--- config.mk ---
export PLATFORM = ihp-sg13g2
export DESIGN_NAME = bus_arbiter_flat
export DESIGN_NICKNAME = d
export VERILOG_FILES = /design/src/rtl/bus_arbiter_pkg.sv /design/src/rtl/bus_arbiter_if.sv /design/src/rtl/bus_arbiter_rr_priority_pick.sv /design/src/rtl/bus_arbiter.sv /design/src/flat_wrapper.sv
export SDC_FILE = /design/constraint.sdc
export NUM_CORES = 1
export LEC_CHECK = 0
export ABC_AREA = 1
export BUFFER_PORTS_ARGS = -buffer_cell sg13g2_buf_2
export CORE_AREA = 24 24 87 90
export DETAILED_ROUTE_END_ITERATION = 8
export DIE_AREA = 0 0 111 114
export GPL_ROUTABILITY_DRIVEN = 0
export HOLD_SLACK_MARGIN = 0.12
export PLACE_DENSITY = 0.71
export SETUP_SLACK_MARGIN = 0.2
export SLEW_MARGIN = 20
export SYNTH_ARGS = -nofsm -noshare
export SYNTH_HDL_FRONTEND = slang
export SYNTH_SLANG_ARGS = --single-unit
--- constraint.sdc ---
create_clock -name clk -period 2.02 [get_ports clk]
set_clock_uncertainty 0.15 [all_clocks]
set_input_delay 0.202 -clock clk [delete_from_list [all_inputs] [get_ports clk]]
set_output_delay 0.202 -clock clk [all_outputs]
set_load 0.1 [all_outputs]
--- src/rtl/bus_arbiter_pkg.sv ---
// Shared constants, state encoding and helpers for the four-requester bus arbiter.
// Imported by the interface, the round-robin picker and the arbiter top.
package bus_arbiter_pkg;

   localparam int NUM_REQ  = 4;
   localparam int HOLD_MAX = 8;
   localparam int IDX_W    = $clog2(NUM_REQ);
   localparam int HOLD_W   = $clog2(HOLD_MAX);

   typedef enum logic [1:0] {
      IDLE  = 2'd0,
      GRANT = 2'd1,
      TURN  = 2'd2
   } arb_state_t;

   // Round-robin successor of a requester index, wrapping at the last requester.
   function automatic logic [IDX_W-1:0] next_ptr(input logic [IDX_W-1:0] idx);
      return (int'(idx) == NUM_REQ - 1) ? '0 : idx + IDX_W'(1);
   endfunction

endpackage

--- src/rtl/bus_arbiter_if.sv ---
// Request/release and ownership signals shared between the requesters and the arbiter.
// The arbiter sits on the slave modport; the requester side uses master.
interface bus_arbiter_if;
   import bus_arbiter_pkg::*;

   logic [NUM_REQ-1:0] req;
   logic [NUM_REQ-1:0] done;
   logic [NUM_REQ-1:0] grant;
   logic [IDX_W-1:0]   grant_id;
   logic               bus_busy;
   logic               timeout;

   modport slave (
      input  req,
      input  done,
      output grant,
      output grant_id,
      output bus_busy,
      output timeout
   );

   modport master (
      output req,
      output done,
      input  grant,
      input  grant_id,
      input  bus_busy,
      input  timeout
   );

endinterface

--- src/rtl/bus_arbiter_rr_priority_pick.sv ---
// Combinational round-robin search: first set request at or after ptr, wrapping
// from the highest index back to 0.
module rr_priority_pick
   import bus_arbiter_pkg::*;
#(
   parameter int N = NUM_REQ,
   parameter int W = IDX_W
) (
   input  logic [N-1:0] req,
   input  logic [W-1:0] ptr,
   output logic         valid,
   output logic [W-1:0] idx
);

   logic [W-1:0] pos;

   always_comb begin
      valid = 1'b0;
      idx   = '0;
      pos   = '0;
      for (int k = 0; k < N; k++) begin
         pos = W'((int'(ptr) + k) % N);
         if (!valid && req[pos]) begin
            valid = 1'b1;
            idx   = pos;
         end
      end
   end

endmodule

--- src/rtl/bus_arbiter.sv ---
// Round-robin owner of a shared bus with bounded hold time and a one-cycle
// turnaround gap between owners; every output comes straight from a flop.
module bus_arbiter
   import bus_arbiter_pkg::*;
#(
   parameter int N_REQ    = NUM_REQ,
   parameter int MAX_HOLD = HOLD_MAX
) (
   input  logic          clk,
   input  logic          rst,
   bus_arbiter_if.slave  bus
);

   arb_state_t         state_q, state_d;
   logic [IDX_W-1:0]   ptr_q, ptr_d;
   logic [HOLD_W-1:0]  hold_q, hold_d;
   logic [N_REQ-1:0]   grant_q, grant_d;
   logic [IDX_W-1:0]   grant_id_q, grant_id_d;
   logic               busy_q, busy_d;
   logic               timeout_q, timeout_d;

   logic               pick_valid;
   logic [IDX_W-1:0]   pick_idx;
   logic               release_now;

   rr_priority_pick #(
      .N (N_REQ),
      .W (IDX_W)
   ) u_pick (
      .req   (bus.req),
      .ptr   (ptr_q),
      .valid (pick_valid),
      .idx   (pick_idx)
   );

   // Owner gives up the bus by strobing done or by dropping its request.
   assign release_now = bus.done[grant_id_q] | ~bus.req[grant_id_q];

   always_comb begin
      state_d    = state_q;
      ptr_d      = ptr_q;
      hold_d     = hold_q;
      grant_d    = grant_q;
      grant_id_d = grant_id_q;
      busy_d     = busy_q;
      timeout_d  = 1'b0;

      unique case (state_q)
         IDLE, TURN: begin
            if (pick_valid) begin
               state_d    = GRANT;
               grant_d    = {{(N_REQ-1){1'b0}}, 1'b1} << pick_idx;
               grant_id_d = pick_idx;
               busy_d     = 1'b1;
               hold_d     = '0;
               ptr_d      = next_ptr(pick_idx);
            end else begin
               state_d    = IDLE;
               grant_d    = '0;
               grant_id_d = '0;
               busy_d     = 1'b0;
            end
         end

         GRANT: begin
            // A release in the last allowed cycle wins over preemption.
            if (release_now || hold_q == HOLD_W'(MAX_HOLD - 1)) begin
               state_d    = TURN;
               grant_d    = '0;
               grant_id_d = '0;
               busy_d     = 1'b0;
               timeout_d  = ~release_now;
            end else begin
               hold_d     = hold_q + HOLD_W'(1);
            end
         end

         default: begin
            state_d    = IDLE;
            grant_d    = '0;
            grant_id_d = '0;
            busy_d     = 1'b0;
         end
      endcase
   end

   always_ff @(posedge clk or negedge rst) begin
      if (!rst) begin
         state_q    <= IDLE;
         ptr_q      <= '0;
         hold_q     <= '0;
         grant_q    <= '0;
         grant_id_q <= '0;
         busy_q     <= 1'b0;
         timeout_q  <= 1'b0;
      end else begin
         state_q    <= state_d;
         ptr_q      <= ptr_d;
         hold_q     <= hold_d;
         grant_q    <= grant_d;
         grant_id_q <= grant_id_d;
         busy_q     <= busy_d;
         timeout_q  <= timeout_d;
      end
   end

   assign bus.grant    = grant_q;
   assign bus.grant_id = grant_id_q;
   assign bus.bus_busy = busy_q;
   assign bus.timeout  = timeout_q;

endmodule

--- src/flat_wrapper.sv ---
// flat-port wrapper written by rule: the top's interface ports become plain ports
module bus_arbiter_flat import bus_arbiter_pkg::*;
#(
   parameter int N_REQ    = NUM_REQ,
   parameter int MAX_HOLD = HOLD_MAX
)
  (clk, rst, bus_req, bus_done, bus_grant, bus_grant_id, bus_bus_busy, bus_timeout);
  bus_arbiter_if bus_i ();
  input  logic clk;
  input  logic rst;
  input wire logic [$bits(bus_i.req)-1:0] bus_req;
  input wire logic [$bits(bus_i.done)-1:0] bus_done;
  output wire logic [$bits(bus_i.grant)-1:0] bus_grant;
  output wire logic [$bits(bus_i.grant_id)-1:0] bus_grant_id;
  output wire logic [$bits(bus_i.bus_busy)-1:0] bus_bus_busy;
  output wire logic [$bits(bus_i.timeout)-1:0] bus_timeout;
  assign bus_i.req = bus_req;
  assign bus_i.done = bus_done;
  assign bus_grant = bus_i.grant;
  assign bus_grant_id = bus_i.grant_id;
  assign bus_bus_busy = bus_i.bus_busy;
  assign bus_timeout = bus_i.timeout;
  bus_arbiter #(.N_REQ(N_REQ), .MAX_HOLD(MAX_HOLD)) u_core (.clk(clk), .rst(rst), .bus(bus_i));
endmodule
==> results of run 1 <==
==> timing repair <==
action | CTS | global route
hold buffers | 1 | 0
hold endpoints to repair | 6 | 0
setup buffers | 0 | 0
==> cells in the mapped netlist <==
master and number:
a21oi_2 2, nand3_1 3, nor3_1 4, nand2_2 9
a21o_1 1, nand2_1 44, o21ai_1 8, nor2_2 4
nor2_1 16, nor2b_2 1, inv_1 15, and3_1 1
inv_2 2, buf_16 1, nand4_1 1, xor2_1 1
inv_4 1, dfrbpq_1 14, a21oi_1 5, xnor2_1 1
==> layer usage <==
layer / part of all wire / wire (um) / GRT usage / up-vias
Metal1: - / - / - / 472
Metal2: 0.55 / 1720 / 0.0945 / 391
Metal3: 0.43 / 1340 / 0.0523 / 14
Metal4: 0.015 / 47 / 0.000771 / 0
Metal5: 0 / 0 / 0 / -
==> cell type report <==
type	instances	area (um^2)	share of cell area
Clock buffer	3	27.2	0.0145
Timing Repair Buffer	21	192	0.102
Multi-Input combinational cell	101	865	0.461
Inverter	18	107	0.0570
Sequential cell	14	686	0.365
==> per-stage QoR <==
step / total power, mW / instance area (um^2) / instances
floorplan: 1.22 / 1700 / 134
global placement: 1.34 / 1830 / 153
detailed placement: 1.35 / 1830 / 153
CTS: 1.43 / 1880 / 157
global route: 1.54 / 1880 / 157
finish: 1.43 / 1880 / 157
==> path summary, 6_finish.rpt <==
| check | from | endpoint | slack [ns] |
|---|---|---|---|
| worst min register to register | u_core.hold_q[2]$_DFFE_PN0P_ | u_core.hold_q[2]$_DFFE_PN0P_ | 0.15 |
| worst min-delay path | u_core.hold_q[2]$_DFFE_PN0P_ | u_core.hold_q[2]$_DFFE_PN0P_ | 0.15 |
| worst max register to register | u_core.ptr_q[0]$_DFFE_PN0P_ | u_core.bus.grant[0]$_DFFE_PN0P_ | 0.54 |
| max in group asynchronous | rst | u_core.bus.grant[3]$_DFFE_PN0P_ | 0.94 |
| worst max-delay path | u_core.ptr_q[0]$_DFFE_PN0P_ | u_core.bus.grant[0]$_DFFE_PN0P_ | 0.54 |
| min in group asynchronous | rst | u_core.hold_q[0]$_DFFE_PN0P_ | 0.48 |
==> sequential cells by signal (all words and copies together) (netlist names) <==
register,count
u_core.hold_q,3
u_core.ptr_q,2
u_core.state_q,2
u_core.bus.grant_id,2
u_core.bus.grant,4
u_core.bus.timeout,1
==> cells by family (layout without fill, tap and decap cells) <==
family          count (synthesis)  count (layout)
buf+inv                        19              42
flops                          14              14
compound gates                 16              16
xor+xnor                        2               2
simple gates                   83              83
==> power by group <==
| part | internal [mW] | total, mW | switching, mW |
|---|---|---|---|
| Clock | 0.0299 | 0.0811 | 0.0511 |
| Sequential | 0.523 | 0.579 | 0.0563 |
| Combinational | 0.228 | 0.765 | 0.537 |
| Total | 0.781 | 1.43 | 0.644 |
==> worst min-delay path, cell delays in order (launching register included) <==
cell and delay [ns]:
dfrbpq_1 0.20, a21oi_1 0.05, nor2_1 0.03
==> results by group, run 1 <==
Outcome
  • Status: finished, final reports clean

Pwr
  • Leak: 128 nW
  • Pwr dens: around 760 nW/um^2
  • Maximum VDD drop: 5390 uV

Clock tree
  • CTS max path bufs: 2
  • Worst-path clk slew: 0.07 ns
  • Resize count post-CTS: 0
  • Num CTS Buffers: 3
  • H-Tree Depth: 1
  • Clock Tree Root: buf_2
  • Clk sinks: 14
  • Clock tree from TritonCTS: done
  • Clock insertion delay at the later pin of the skew report: around 0.17 ns

Final layout
  • Fin util: 0.494
  • Layout net count: ~170
  • Diode count: 0
  • Layout cell share with drive strength beyond 1: 0.248
  • Layout fillers: 239
  • Most frequent cells in the layout: nand2_1 (44), buf_2 (20), nor2_1 (16)
  • Most common cell after layout, fill and taps aside: nand2_1
  • Area Growth Syn to Fin: 10.2%

Yosys
  • Synth Area per Inst: 12.7 um^2
  • Post-Syn Instances: 134
  • Syn nets: 144
  • Compound-Gate Fraction of Synth Area: 0.0937
  • Register area share after synthesis: 0.403
  • Seq cells post-synth: 14
  • Simple-Gate Fraction of Synth Area: 0.397
  • Xor and xnor area share after synthesis: 0.0170
  • Yosys top cell area share: 0.403
  • Mapped Area: 1700 um^2
  • Number of distinct library cells after synthesis: 20
  • Area leader, netlist: dfrbpq_1
  • Largest family of logic cells by synthesized area: simple AND/OR/NAND/NOR gates
  • Synth area leaders: dfrbpq_1 (40%), nand2_1 (19%), nor2_1 (6.8%)
  • Ys Warns: 1
  • Multiplexer area fraction after synthesis: 0

Worst setup path
  • CP arrival: 1.38 ns
  • Worst setup EP type: register
  • CP dominant cell by count: nand2_1
  • Startpoint Class: register
  • WP buf/inv: 1
  • CP delay by family, top: simple AND/OR/NAND/NOR gates
  • CP Depth: 9
  • Cells along the critical path: buf_1 > nand2_1 > nand2_2 > nand2_1 > a21oi_1 > nand2_1 > nor2b_2 > nand2_2 > o21ai_1
  • R2r worst-path depth: 9
  • CP peak stage delay: 0.30 ns
  • CP max FO: 7
  • Setup CP Type: reg2reg
  • Slowest-stage cell, CP: dfrbpq_1
  • Worst EP required: 1.92 ns

Drt
  • DRC violations left: 0
  • First-pass iteration count of the detailed router: 4
  • Wire per inst: between 15 and 20 um
  • 1st-iter DRT viols: 51
  • Vias: slightly below 900
  • Final ANT Viol Nets: 0
  • Vias per cell: 5.59
  • Post-Route WL: 3100 um

STA
  • Rel. slew slack: 0.908
  • PnR worst setup slack: around 0.54 ns
  • Slew Viols, Final: 0
  • Worst hold margin: 0.150 ns
  • Least-Margin Pin Slew: 0.231 ns
  • Unrepaired setup endpoints after global routing: no
  • Setup TNS: 0 ns
  • Final period utilization: 0.734
  • Final hold violations: 0
  • Tmin final: 1.48 ns
  • Fmax: 674 MHz
  • Max-fanout violation count: 0
  • Endpoints failing setup: 0

Global routing
  • Gr usage total: 0.0354
  • Number of global-route vias before repair: 887
  • Antenna violations before repair: 0
  • Largest net degree at the start of global routing: 9
  • Global-route wire length before repair: between 5000 and 6000 um
  • Grt total ovfl: 0

Floorplan
  • Full die area: 12700 um^2
  • Initial Util: 0.448
  • Core region area: 3800 um^2
  • Die width: around 110 um
  • Num ports: 18
  • Num rows: 16
  • Tapcell Cnt: 0
  • Die height: around 110 um

Job
  • Max_cap viols: 0

Min path
  • Hold path depth: 2
  • Hold Path Class: reg2reg

Placed design
  • Setup WS pre-CTS: 0.560 ns
  • Port bufs: 17
  • Post-detail-place hpwl: about 2700 um
Power figures use the tool's default switching activity.
==> run 2, diff against run 1 <==
--- a/config.mk
+++ b/config.mk
@@ -5,14 +5,14 @@
 export SDC_FILE = /design/constraint.sdc
 export NUM_CORES = 1
 export LEC_CHECK = 0
-export ABC_AREA = 1
+export ABC_AREA = 0
 export BUFFER_PORTS_ARGS = -buffer_cell sg13g2_buf_2
 export CORE_AREA = 24 24 87 90
 export DETAILED_ROUTE_END_ITERATION = 8
 export DIE_AREA = 0 0 111 114
 export GPL_ROUTABILITY_DRIVEN = 0
 export HOLD_SLACK_MARGIN = 0.12
-export PLACE_DENSITY = 0.71
+export PLACE_DENSITY = 0.6
 export SETUP_SLACK_MARGIN = 0.2
 export SLEW_MARGIN = 20
 export SYNTH_ARGS = -nofsm -noshare
==> constraint.sdc (replaced) <==
create_clock -name clk -period 1.3 [get_ports clk]
set_clock_uncertainty 0.15 [all_clocks]
set_input_delay 0.13 -clock clk [delete_from_list [all_inputs] [get_ports clk]]
set_output_delay 0.13 -clock clk [all_outputs]
set_load 0.1 [all_outputs]
==> run 2 against run 1 <==
Net effect: synthesized area is 27% lower; critical path depth fell by 3; fmax is 34% higher; final cell count is 33% lower.
==> results by group, run 2 <==
Outcome
  • Status: finished, final reports clean

Final layout
  • Fin util: 0.412 (-0.0816)
  • Diode count: 0 (unchanged)
  • Most common cell after layout, fill and taps aside: buf_2
  • Area Growth Syn to Fin: 25.9%
  • Layout cell share with drive strength beyond 1: 0.305 (+0.0564)
  • Most frequent cells in the layout: buf_2 (23), dfrbpq_1 (10), o21ai_1 (8), buf_1 (8), nand2_1 (7)
  • Layout net count: 117 (-31%)
  • Max reg flops: 4 (unchanged)

Drt
  • Post-Route WL: 2490 um (-20%)
  • Metal4 wire length: 26 um (-45%)
  • Final ANT Viol Nets: 0 (unchanged)
  • Vias per cell: 5.65 (+1.1%)
  • Routed length on Metal3: 965 um (-28%)
  • Vias: 593 (-32%)
  • Wl on Metal2: 1500 um (-13%)
  • Wire per inst: 23.7 um (+20%)
  • First-pass iteration count of the detailed router: 4 (unchanged)
  • Max Used Layer: Metal4
  • DRC violations left: 0 (unchanged)
  • 1st-iter DRT viols: 69 (+35%)

Yosys
  • Compound-Gate Fraction of Synth Area: 0.130 (+0.0360)
  • Number of distinct library cells after synthesis: 22 (+10%)
  • Yosys top cell area share: 0.551 (+0.148)
  • Xor and xnor area share after synthesis: 0.0117 (-0.00538)
  • Predominant post-synthesis flop cell: dfrbpq_1
  • Area leader, netlist: dfrbpq_1
  • Ys Warns: 1 (unchanged)
  • Register area share after synthesis: 0.551 (+0.148)
  • Simple-Gate Fraction of Synth Area: 0.241 (-0.157)
  • Top-count cell post-synth: dfrbpq_1
  • Largest family of logic cells by synthesized area: simple AND/OR/NAND/NOR gates
  • Seq cells post-synth: 14 (unchanged)
  • Multiplexer area fraction after synthesis: 0.0452 (+0.0452)
  • Syn nets: 82 (-43%)
  • Synth Area per Inst: 17.3 um^2 (+36%)
  • Synth area leaders: dfrbpq_1 (55%), o21ai_1 (5.8%), nand2_1 (4.7%)
  • Post-Syn Instances: 72 (-46%)
  • Top cells by count, synth: dfrbpq_1 (14), nand2_1 (8), o21ai_1 (8)
  • Mapped Area: 1240 um^2 (-27%)

Clock tree
  • Clock insertion delay at the later pin of the skew report: 0.17 ns (about the same)
  • Worst-path clk slew: 0.08 ns (about the same)
  • Clock Tree Root: buf_2
  • Clock tree from TritonCTS: done
  • Clk sinks: 14 (unchanged)
  • Num CTS Buffers: 3 (unchanged)
  • CTS max path bufs: 2 (unchanged)
  • H-Tree Depth: 1 (unchanged)

Floorplan
  • Core region area: 3800 um^2 (unchanged)
  • Die height: 114 um (unchanged)
  • Num rows: 16 (unchanged)
  • Num ports: 18 (unchanged)
  • Full die area: 12700 um^2 (unchanged)
  • Die width: 111 um (unchanged)
  • Tapcell Cnt: 0 (unchanged)
  • Initial Util: 0.327 (-0.121)

Worst setup path
  • Worst Setup SP: u_core.ptr_q[1]$_DFFE_PN0P_
  • CP max FO: 6 (-1)
  • CP arrival: 1.02 ns (-0.36 ns)
  • Worst setup EP type: register
  • Setup CP Type: reg2reg
  • Worst EP required: 1.21 ns (-0.71 ns)
  • R2R Path Start: u_core.ptr_q[1]$_DFFE_PN0P_
  • Startpoint Class: register

STA
  • Tmin final: 1.10 ns (-0.380 ns)
  • Setup TNS: 0 ns (unchanged)
  • Endpoints failing setup: 0 (unchanged)
  • Final hold violations: 0 (unchanged)
  • Max-fanout violation count: 0 (unchanged)
  • Unrepaired setup endpoints after global routing: yes
  • Rel. slew slack: 0.914 (+0.00592)
  • Slew Viols, Final: 0 (unchanged)
  • Least-Margin Pin Slew: 0.216 ns (-0.0148 ns)
  • Final period utilization: 0.849 (+0.115)
  • Fmax: 906 MHz (+34%)

Global routing
  • Number of global-route vias before repair: 660 (-26%)
  • Largest net degree at the start of global routing: 9 (unchanged)
  • Gr usage total: 0.0301 (-0.00534)
  • Global-route wire length before repair: 4180 um (-19%)
  • Antenna violations before repair: 0 (unchanged)
  • Grt total ovfl: 0 (unchanged)

Min path
  • Hold Path Class: in2reg
  • Hold Path Origin: bus_req[3]

Placed design
  • Post-detail-place hpwl: 1950 um (-28%)
  • Port bufs: 17 (unchanged)

Job
  • Max_cap viols: 0 (unchanged)

Pwr
  • Pwr dens: 1110 nW/um^2 (+46%)
  • Leak: 147 nW (+15%)
  • Maximum VDD drop: 7140 uV (+32%)
run 2: changes by cell type after synthesis, sizes merged, moves of 2 or more:
cell	change
nand2	-45
nor2	-14
inv	-13
nand2b	+6
nor2b	+3
a21oi	-3
a221oi	+2
run 2: cells by family after synthesis:
kind of cell | count (synthesis)
AOI/OAI and AO/OA | 16
xor gates and xnor gates | 1
buffers and inverters | 5
DFF | 14
muxes | 2
and+or+nand+nor | 34
run 2: layer usage:
metal   up-vias  global-route usage
Metal3        6              0.0429
Metal2      257              0.0821
Metal1      330                   -
Metal5        -                   0
Metal4        0            0.000771
run 2: worst max-delay path, cell delays in order, from the launching register on:
cell and delay [ns]:
dfrbpq_2 0.22, mux2_1 0.16, a221oi_1 0.14, buf_2 0.14, buf_2 0.09, a22oi_1 0.06
inv_1 0.04
run 2: worst paths after layout:
check	depth (start not counted)	endpoint	slack, ns
setup / recovery	6	u_core.bus.grant_id[0]$_DFFE_PN0P_	0.20
setup reg to reg	6	u_core.bus.grant_id[0]$_DFFE_PN0P_	0.20
hold / removal	5	u_core.bus.grant_id[1]$_DFFE_PN0P_	0.12
hold reg to reg	2	u_core.bus.grant[1]$_DFFE_PN0P_	0.16
min in group asynchronous	2	u_core.ptr_q[1]$_DFFE_PN0P_	0.40
max in group asynchronous	3	u_core.bus.timeout$_DFF_PN0_	0.40
run 2: cell type report:
| type | instances | area (um^2) |
|---|---|---|
| Sequential cell | 14 | 693 |
| Fill cell | 241 | 2240 |
| Timing Repair Buffer | 30 | 272 |
| Multi-Input combinational cell | 53 | 548 |
| Inverter | 5 | 27.2 |
| Clock buffer | 3 | 27.2 |
run 2: per-stage QoR:
step / hold WS, ns / cells / power [mW] / setup WS (ns) / cell area [um^2]
floorplan: 0.0770 / 72 / 1.41 / 0.102 / 1260
global placement: 0.136 / 92 / 1.57 / 0.147 / 1440
detailed placement: 0.129 / 92 / 1.58 / 0.158 / 1440
CTS: 0.121 / 101 / 1.73 / 0.196 / 1530
global route: 0.143 / 105 / 1.84 / 0.122 / 1570
finish: 0.124 / 105 / 1.74 / 0.197 / 1570
run 2: where the power goes:
part           internal, mW  switching (mW)
combinational         0.231           0.519
sequential            0.787          0.0705
clock                0.0465          0.0808
total                  1.07           0.671
run 2: repair_timing:
item | 4_1_cts | 5_1_grt
hold buffers | 2 | 0
setup buffers | 4 | 4
pin swaps | 0 | 5
hold endpoints to repair | 7 | 0
gates resized for setup | 2 | 2
endpoints found under the setup margin | 7 | 9
==> run 3, diff against run 2 <==
==> constraint.sdc (replaced) <==
create_clock -name clk -period 0.9 [get_ports clk]
set_clock_uncertainty 0.15 [all_clocks]
set_input_delay 0.09 -clock clk [delete_from_list [all_inputs] [get_ports clk]]
set_output_delay 0.09 -clock clk [all_outputs]
set_load 0.1 [all_outputs]
==> run 3 against run 2 <==
Net effect: the flow now finishes with violations (setup timing); final cell count rose by 23%; count of clock-buffer cells in the layout stayed put; core utilization increased by 14 points; hold slack got worse by 0.11 ns; clock power increased by 46%; via count is 19% higher; sequential power increased by 48%; sequential cell count did not move; wire length grew 14%; setup slack worse by 0.38 ns; critical path depth is 1 lower; fmax is 2.0% higher.
==> results by group, run 3 (same netlist as run 2, synthesis figures left out) <==
STA
  • Rel. slew slack: 0.926 (+0.0119)
  • PnR worst setup slack: -0.182 ns (-0.379 ns)
  • Final hold violations: 0 (unchanged)
  • Endpoints failing setup: 14 (+14)
  • Tmin final: 1.08 ns (-0.0215 ns)
  • Final period utilization: 1.20 (+0.353)
  • Fmax: 924 MHz (+2.0%)
  • Slew Viols, Final: 0 (unchanged)
  • Unrepaired setup endpoints after global routing: yes
  • Least-Margin Pin Slew: 0.187 ns (-0.0298 ns)
  • Max-fanout violation count: 0 (unchanged)

Clock tree
  • Worst-path clk slew: 0.08 ns (about the same)
  • Clk sinks: 14 (unchanged)
  • Clock insertion delay at the later pin of the skew report: 0.18 ns (about the same)
  • H-Tree Depth: 1 (unchanged)
  • Clock Tree Root: buf_2
  • Num CTS Buffers: 3 (unchanged)
  • Clock tree from TritonCTS: done
  • CTS max path bufs: 2 (unchanged)

Worst setup path
  • R2r worst-path depth: 5 (-1)
  • Startpoint Class: register
  • R2R Path End: u_core.ptr_q[1]$_DFFE_PN0P_
  • R2R Path Start: u_core.ptr_q[1]$_DFFE_PN0P_
  • CP arrival: 1.00 ns (-0.02 ns)
  • CP max FO: 6 (unchanged)
  • Worst EP required: 0.82 ns (-0.39 ns)
  • Worst setup EP type: register
  • R2R Setup Slk: -0.18 ns (-0.38 ns)
  • Setup CP Type: reg2reg

Placed design
  • Dpl cell area: 1650 um^2 (+15%)
  • Port bufs: 17 (unchanged)
  • Placed cell count: 119 (+29%)
  • Setup WS pre-CTS: -0.206 ns (-0.364 ns)
  • Post-detail-place hpwl: 2220 um (+14%)

Floorplan
  • Num ports: 18 (unchanged)
  • Tapcell Cnt: 0 (unchanged)
  • Core region area: 3800 um^2 (unchanged)
  • Die width: 111 um (unchanged)
  • Num rows: 16 (unchanged)
  • Initial Util: 0.327 (unchanged)
  • Die height: 114 um (unchanged)
  • Full die area: 12700 um^2 (unchanged)

Final layout
  • Area Growth Syn to Fin: 68.7%
  • Final Non-Filler Cells: 129 (+23%)
  • Layout cell share with drive strength beyond 1: 0.357 (+0.0518)
  • Max reg flops: 4 (unchanged)
  • Most common cell after layout, fill and taps aside: buf_1
  • Post-route cell area: 2100 um^2 (+34%)
  • Fin util: 0.552 (+0.140)
  • Layout fillers: 224 (-7.1%)
  • Most frequent cells in the layout: buf_1 (27), buf_2 (17), o21ai_1 (8), dfrbpq_2 (8), buf_16 (7)
  • Diode count: 0 (unchanged)
  • Layout net count: 141 (+21%)

Global routing
  • Antenna violations before repair: 0 (unchanged)
  • Number of global-route vias before repair: 708 (+7.3%)
  • Grt total ovfl: 0 (unchanged)
  • Global-route wire length before repair: 4660 um (+11%)
  • Largest net degree at the start of global routing: 9 (unchanged)
  • Gr usage total: 0.0333 (+0.00320)

Drt
  • Post-Route WL: 2840 um (+14%)
  • Metal4 wire length: 88 um (+240%)
  • Routed length on Metal3: 1070 um (+11%)
  • Wl on Metal2: 1680 um (+12%)
  • DRC violations left: 0 (unchanged)
  • Wire per inst: 22.0 um (-7.2%)
  • Final ANT Viol Nets: 0 (unchanged)
  • First-pass iteration count of the detailed router: 4 (unchanged)
  • 1st-iter DRT viols: 43 (-38%)
  • Vias per cell: 5.45 (-3.5%)
  • Vias: 703 (+19%)

Outcome
  • Status: finished, violations left
  • Failing checks: setup timing

Pwr
  • Leak: 124 nW (-16%)
  • Pwr dens: 1550 nW/um^2 (+40%)
  • Maximum VDD drop: 17200 uV (+140%)

Job
  • Max_cap viols: 0 (unchanged)

Min path
  • Hold Path Class: in2async
run 3: changes by cell type in the layout (fill, tap and decap cells not counted):
cell | previous run | this run
nand2_2 | 1 | 3
dlygate4sd3_1 | 2 | 0
buf_16 | 0 | 7
buf_8 | 0 | 6
nand2_1 | 7 | 5
dfrbpq_2 | 4 | 8
buf_2 | 23 | 17
nor3_2 | 0 | 1
dfrbpq_1 | 10 | 6
nor3_1 | 3 | 2
buf_1 | 8 | 27
run 3: what timing repair did:
item / CTS / global route
setup endpoints to repair: 22 / 22
pin swaps: 10 / 3
resized for setup: 33 / 8
endpoints found under the hold margin: 12 / 15
setup buffers: 5 / 2
run 3: worst max-delay path, stage by stage, from the launching register on:
cell	delay [ns]
dfrbpq_2	0.22
mux2_1	0.16
a221oi_1	0.13
buf_2	0.14
xnor2_1	0.10
a21oi_1	0.07
run 3: report_power, final:
part | total [mW] | switching [mW] | internal (mW)
clock | 0.186 | 0.119 | 0.0672
combinational | 1.80 | 0.872 | 0.923
sequential | 1.27 | 0.118 | 1.15
run 3: how the worst max path moves through the flow:
stage,startpoint,endpoint,cells after the start,slack (ns)
6_report,u_core.ptr_q[1]$_DFFE_PN0P_,u_core.ptr_q[1]$_DFFE_PN0P_,5,-0.18
5_1_grt,u_core.ptr_q[1]$_DFFE_PN0P_,u_core.bus.grant[3]$_DFFE_PN0P_,5,-0.27
4_1_cts,u_core.ptr_q[1]$_DFFE_PN0P_,u_core.bus.grant[0]$_DFFE_PN0P_,5,-0.19
3_5_place_dp,bus_done[2],u_core.hold_q[0]$_DFFE_PN0P_,6,-0.21
3_3_place_gp,bus_done[2],u_core.hold_q[0]$_DFFE_PN0P_,6,-0.17
2_1_floorplan,u_core.bus.grant_id[0]$_DFFE_PN0P_,u_core.hold_q[1]$_DFFE_PN0P_,4,-0.30
run 3: layout make-up:
class                      count  area [um^2]  area share
clock buffer                   3         27.2      0.0130
multi-input combinational     53          562       0.268
timing repair buffer          54          782       0.373
sequential                    14          700       0.334
inverter                       5         27.2      0.0130
run 3: layer usage:
| metal | part of all wire | global-route usage | vias to the layer above |
|---|---|---|---|
| Metal1 | - | - | 380 |
| Metal2 | 0.59 | 0.0926 | 307 |
| Metal3 | 0.38 | 0.0460 | 16 |
| Metal4 | 0.031 | 0.00116 | 0 |
| Metal5 | 0 | 0 | - |
run 3: per-stage QoR:
| step | hold slack (ns) | total power, mW | setup TNS, ns |
|---|---|---|---|
| 6_report | 0.0117 | 3.25 | -1.84 |
| 5_1_grt | 0.00259 | 3.40 | -2.83 |
| 4_1_cts | 0.00702 | 3.17 | -1.94 |
| 3_5_place_dp | 0.141 | 2.45 | -2.02 |
| 3_3_place_gp | 0.122 | 2.42 | -1.63 |
| 2_1_floorplan | 0.0370 | 2.03 | -3.15 |
